`src/rtl/shift_add_seq.sv`:
```
// Sequential shifted-operand adder: NUM_OPS operands arrive serially, operand k weighted by
// 2^(k*SHIFT); the truncated sum is emitted on a valid/ready port. Optional macro SHIFT_ADD_OVF_EN.
module shift_add_seq #(
  parameter int unsigned IN_W    = 8,
  parameter int unsigned SHIFT   = 4,
  parameter int unsigned NUM_OPS = 3,
  parameter int unsigned OUT_W   = IN_W + SHIFT * (NUM_OPS - 1)
) (
  input  logic             clk_i,
  input  logic             rst_ni,
  input  logic             clr_i,
  input  logic             in_valid_i,
  output logic             in_ready_o,
  input  logic [IN_W-1:0]  in_data_i,
  output logic             out_valid_o,
  input  logic             out_ready_i,
  output logic [OUT_W-1:0] out_data_o
`ifdef SHIFT_ADD_OVF_EN
  ,
  output logic             out_ovf_o
`endif
);

  localparam int unsigned IdxW = $clog2(NUM_OPS);
  localparam int unsigned SumW = OUT_W + 1;
`ifdef SHIFT_ADD_OVF_EN
  localparam int unsigned AccW = OUT_W + 1;
`else
  localparam int unsigned AccW = OUT_W;
`endif
  localparam logic [IdxW-1:0] LastIdx = IdxW'(NUM_OPS - 1);

  typedef enum logic [0:0] {StAcc, StHold} state_e;

  state_e           state_q;
  logic [IdxW-1:0]  idx_q;
  logic [AccW-1:0]  acc_q;
  logic [OUT_W-1:0] out_data_q;
`ifdef SHIFT_ADD_OVF_EN
  logic             ovf_q;
`endif

  logic [31:0]      shamt;
  logic [SumW-1:0]  operand;
  logic [SumW-1:0]  sum;
  logic [AccW-1:0]  acc_next;

  always_comb begin
    shamt   = 32'(idx_q) * SHIFT;
    operand = SumW'(in_data_i) << shamt;
    sum     = {1'b0, acc_q[OUT_W-1:0]} + operand;
`ifdef SHIFT_ADD_OVF_EN
    // Guard bit is sticky: any carry out of OUT_W marks the whole sum as overflowed.
    acc_next = {acc_q[OUT_W] | sum[OUT_W], sum[OUT_W-1:0]};
`else
    acc_next = sum[OUT_W-1:0];
`endif
  end

  always_ff @(posedge clk_i or negedge rst_ni) begin
    if (!rst_ni) begin
      state_q    <= StAcc;
      idx_q      <= '0;
      acc_q      <= '0;
      out_data_q <= '0;
`ifdef SHIFT_ADD_OVF_EN
      ovf_q      <= 1'b0;
`endif
    end else if (clr_i) begin
      // Abort beats any handshake; out_data keeps its last value.
      state_q <= StAcc;
      idx_q   <= '0;
      acc_q   <= '0;
`ifdef SHIFT_ADD_OVF_EN
      ovf_q   <= 1'b0;
`endif
    end else begin
      unique case (state_q)
        StAcc: begin
          if (in_valid_i) begin
            acc_q <= acc_next;
            if (idx_q == LastIdx) begin
              out_data_q <= acc_next[OUT_W-1:0];
`ifdef SHIFT_ADD_OVF_EN
              ovf_q      <= acc_next[OUT_W];
`endif
              idx_q      <= '0;
              state_q    <= StHold;
            end else begin
              idx_q <= idx_q + IdxW'(1);
            end
          end
        end
        StHold: begin
          if (out_ready_i) begin
            acc_q   <= '0;
            state_q <= StAcc;
`ifdef SHIFT_ADD_OVF_EN
            ovf_q   <= 1'b0;
`endif
          end
        end
      endcase
    end
  end

  assign in_ready_o  = (state_q == StAcc);
  assign out_valid_o = (state_q == StHold);
  assign out_data_o  = out_data_q;
`ifdef SHIFT_ADD_OVF_EN
  assign out_ovf_o   = ovf_q;
`endif

endmodule

```
`config.mk`:
```
export PLATFORM = ihp-sg13g2
export DESIGN_NAME = shift_add_seq
export DESIGN_NICKNAME = d
export VERILOG_FILES = /design/src/rtl/shift_add_seq.sv
export SDC_FILE = /design/constraint.sdc
export NUM_CORES = 1
export LEC_CHECK = 0
export ABC_AREA = 1
export CORE_ASPECT_RATIO = 1.75
export CORE_MARGIN = 22
export CORE_UTILIZATION = 25
export DETAILED_ROUTE_END_ITERATION = 16
export DONT_BUFFER_PORTS = 1
export GPL_TIMING_DRIVEN = 0
export HOLD_SLACK_MARGIN = 0.02
export SLEW_MARGIN = 10
export SYNTH_ARGS = -nofsm -noshare
export SYNTH_HDL_FRONTEND = slang
export SYNTH_SLANG_ARGS = --single-unit
```
`constraint.sdc`:
```
create_clock -name clk_i -period 4.15 [get_ports clk_i]
set_input_delay 0.415 -clock clk_i [delete_from_list [all_inputs] [get_ports clk_i]]
set_output_delay 0.415 -clock clk_i [all_outputs]
set_load 0.01 [all_outputs]
```
==> flow_metrics.env <==
export IMPL_grt_pass1_vias=1690
export IMPL_hp_start="acc_q[11]"
export IMPL_multi_input_area_mm2=0.00181
export IMPL_clockRootBuffer="buf_8"
export IMPL_run_status="complete, no violations"
export IMPL_rsz0062_at_grt="false"
export IMPL_timing_fmax_mhz=436
export IMPL_start_kind="register"
export IMPL_relSlewSlack=0.909
export IMPL_wl_per_cell_um=27.0
export IMPL_detail_route_first_pass_iterations=4
export IMPL_post_cts_resize_count=0
export IMPL_place_ws_ps=1870
export IMPL_path_class="reg -> reg"
export IMPL_min_path_cells=2
export IMPL_clock_latency_ps=180
export IMPL_whs_endpoint="acc_q[11]"
export IMPL_maxCapViolCount=0
export IMPL_synth_nets=276
export IMPL_ff2ff_setup_slack_ps=1860
export IMPL_p_seq_frac=0.609
export IMPL_drive_gt1_frac=0.102
export IMPL_switching_share=0.221
export IMPL_drc=0
export IMPL_vdd_drop_max_uv=1760
export IMPL_grt_antenna_before_repair=0
export IMPL_cp_end_kind="register"
export IMPL_power_density_mw_per_mm2=251
export IMPL_r2r_end="out_data_o[14]"
export IMPL_p_switching_w=0.000221
export IMPL_postSynthCellCount=263
export IMPL_clockBufferDepth=2
export IMPL_leakage_nw=676
export IMPL_grt_ovfl_total=0
export IMPL_fin_setup_tns_ps=0
export IMPL_gp_congestion=0.498
export IMPL_wirelength_mm=7.64
export IMPL_place_hpwl_mm=5.97
export IMPL_worstPathRequired_ps=4210
export IMPL_nWellTaps=0
export IMPL_cp_arrival_ps=2350
export IMPL_register_area_mm2=0.00171
export IMPL_setup_viol=0
export IMPL_rows=42
export IMPL_tightest_slew_ps=228
export IMPL_diodes=0
export IMPL_dieHeight_um=205
export IMPL_path_clk_slew_ps=30
export IMPL_start_util=0.254
export IMPL_io_buffers=0
export IMPL_avgSynthCellArea_um2=14.1
export IMPL_fin_crit_ps=2290
export IMPL_fillers=997
export IMPL_cts_setup_buffers=0
export IMPL_via_count=1772
export IMPL_maxSlewViolCount=0
export IMPL_clock_sinks=35
export IMPL_grt_pass1_wl_mm=11.5
export IMPL_hold_buffers=0
export IMPL_synth_area_mm2=0.00370
export IMPL_nets=293
export IMPL_ant_nets=0
export IMPL_seq_area_frac_synth=0.464
export IMPL_comb_power_share=0.128
export IMPL_area_growth_pct=7.66
export IMPL_clock_skew_ps=4.52
export IMPL_intPower_w=0.000778
export IMPL_top_level_ports=31
export IMPL_r2r_start="idx_q[0]"
export IMPL_die_area_mm2=0.0278
export IMPL_ys_types=20
export IMPL_hold_viol=0
export IMPL_cts_tree="built"
export IMPL_fanout_violations=0
export IMPL_p_clk_frac=0.263
export IMPL_worst_slack_ps=1860
export IMPL_ff2ff_path_depth=25
export IMPL_grt_max_degree=36
export IMPL_drtIter0Drc=110
export IMPL_core_area_mm2=0.0146
export IMPL_post_route_period_util=0.552
export IMPL_cts_inserted_buffers=9
export IMPL_htree_levels=3
export IMPL_synth_warning_count=1
export IMPL_min_path_type="reg -> reg"
export IMPL_critPathMaxFanout=8
export IMPL_ys_ff_latch=35
export IMPL_die_w_um=136
export IMPL_vias_per_cell=6.26
export IMPL_grt_usage=0.0408
[power by group through the flow]
stage | registers, W | clock network (W) | logic [W]
6_report | 0.000609 | 0.000263 | 0.000128
5_1_grt | 0.000622 | 0.000283 | 0.000146
3_5_place_dp | 0.000620 | 0 | 0.000126
2_1_floorplan | 0.000598 | 0 | 0.000105
3_3_place_gp | 0.000620 | 0 | 0.000122
4_1_cts | 0.000617 | 0.000269 | 0.000128
[cells in the final DEF (no fill, tap or decap)]
master    netlist  routed
buf_1           4      10
mux2_1          4       4
nor2_1         34      34
nand2b_1        6       6
nand3_1        19      19
nand2_2        13      13
o21ai_1        17      17
nor2b_2         4       4
nor2_2          1       1
xnor2_1         7       7
dfrbpq_1       35      35
buf_8           1      10
xor2_1          3       3
a22oi_1         4       4
a21oi_1        26      26
buf_2           1       1
nor2b_1         9       9
nand2_1        52      52
nor3_1          2       2
inv_1          21      26
[area by class of cell]
class	instances	area share
inverter	21	0.0287
timing repair buffer	6	0.0109
buffer	6	0.0155
clock inverter	5	0.00684
clock buffer	9	0.0534
sequential	35	0.431
multi-input combinational	201	0.454
[how the worst max path moves through the flow]
stage                      start              to  slack, ps  cells past startpoint
global placement        idx_q[0]  out_data_o[14]       1990                     24
detailed placement      idx_q[0]       acc_q[14]       1870                     24
CTS                     idx_q[0]  out_data_o[14]       1860                     25
finish                  idx_q[0]  out_data_o[14]       1860                     25
global route            idx_q[0]  out_data_o[14]       1610                     25
floorplan           in_data_i[0]       acc_q[15]       2270                     22
[layer usage]
metal | wire length [um] | part of all wire | global-route usage
Metal5 | 0 | 0 | 0
Metal4 | 335 | 0.044 | 0
Metal3 | 3320 | 0.43 | 0.0608
Metal2 | 3990 | 0.52 | 0.107
[sequential cells by signal, indices dropped and copies added, names as in the netlist]
signal,count
idx_q,2
acc_q,16
out_valid_o,1
out_data_o,16
[worst max-delay path, stage by stage (launching register included)]
cell and delay, ps:
dfrbpq_1 180, buf_8 90, nor2_2 60, buf_1 170
nand3_1 180, o21ai_1 190, nand2_1 100, nand2_2 50
nand2_2 50, nand2_2 40, nand2_2 50, nand2_2 50
nand2_2 60, nand3_1 70, nand3_1 100, nand2_2 60
nand2_2 50, nand2_2 40, nand3_1 100, nand2_1 80
nand3_1 110, nand2_1 70, nand2_1 50, nand2_1 50
nand3_1 80, nand2_1 40
[logic make-up (layout without fill, tap and decap cells)]
logic type | after synthesis | after routing | synth area share
flip-flops | 35 | 35 | 0.464
buffers and inverters | 27 | 47 | 0.0476
multiplexers | 4 | 4 | 0.0196
XOR/XNOR | 10 | 10 | 0.0393
AO/OA/AOI/OAI | 47 | 47 | 0.117
AND/OR/NAND/NOR | 140 | 140 | 0.312
[synthesized netlist by cell type]
cell,instances,area share
a21oi_1,26,0.064
a22oi_1,4,0.012
buf_1,4,0.0079
buf_2,1,0.0025
buf_8,1,0.0064
dfrbpq_1,35,0.46
inv_1,21,0.031
mux2_1,4,0.020
nand2_1,52,0.10
nand2_2,13,0.038
nand2b_1,6,0.015
nand3_1,19,0.047
nor2_1,34,0.067
nor2_2,1,0.0029
nor2b_1,9,0.022
nor2b_2,4,0.014
nor3_1,2,0.0049
o21ai_1,17,0.042
xnor2_1,7,0.027
xor2_1,3,0.012
[per-stage QoR]
stage	hold slack, ps	utilization	power (W)	std cells	cell area (um2)
final	290	0.273	0.00100	283	3980
after global routing	300	0.273	0.00105	283	3980
after CTS	292	0.273	0.00101	283	3980
after detailed placement	283	0.257	0.000746	269	3740
after global placement	280	0.254	0.000742	263	3700
after floorplan	268	-	0.000703	263	3700
Power figures use the tool's default switching activity.
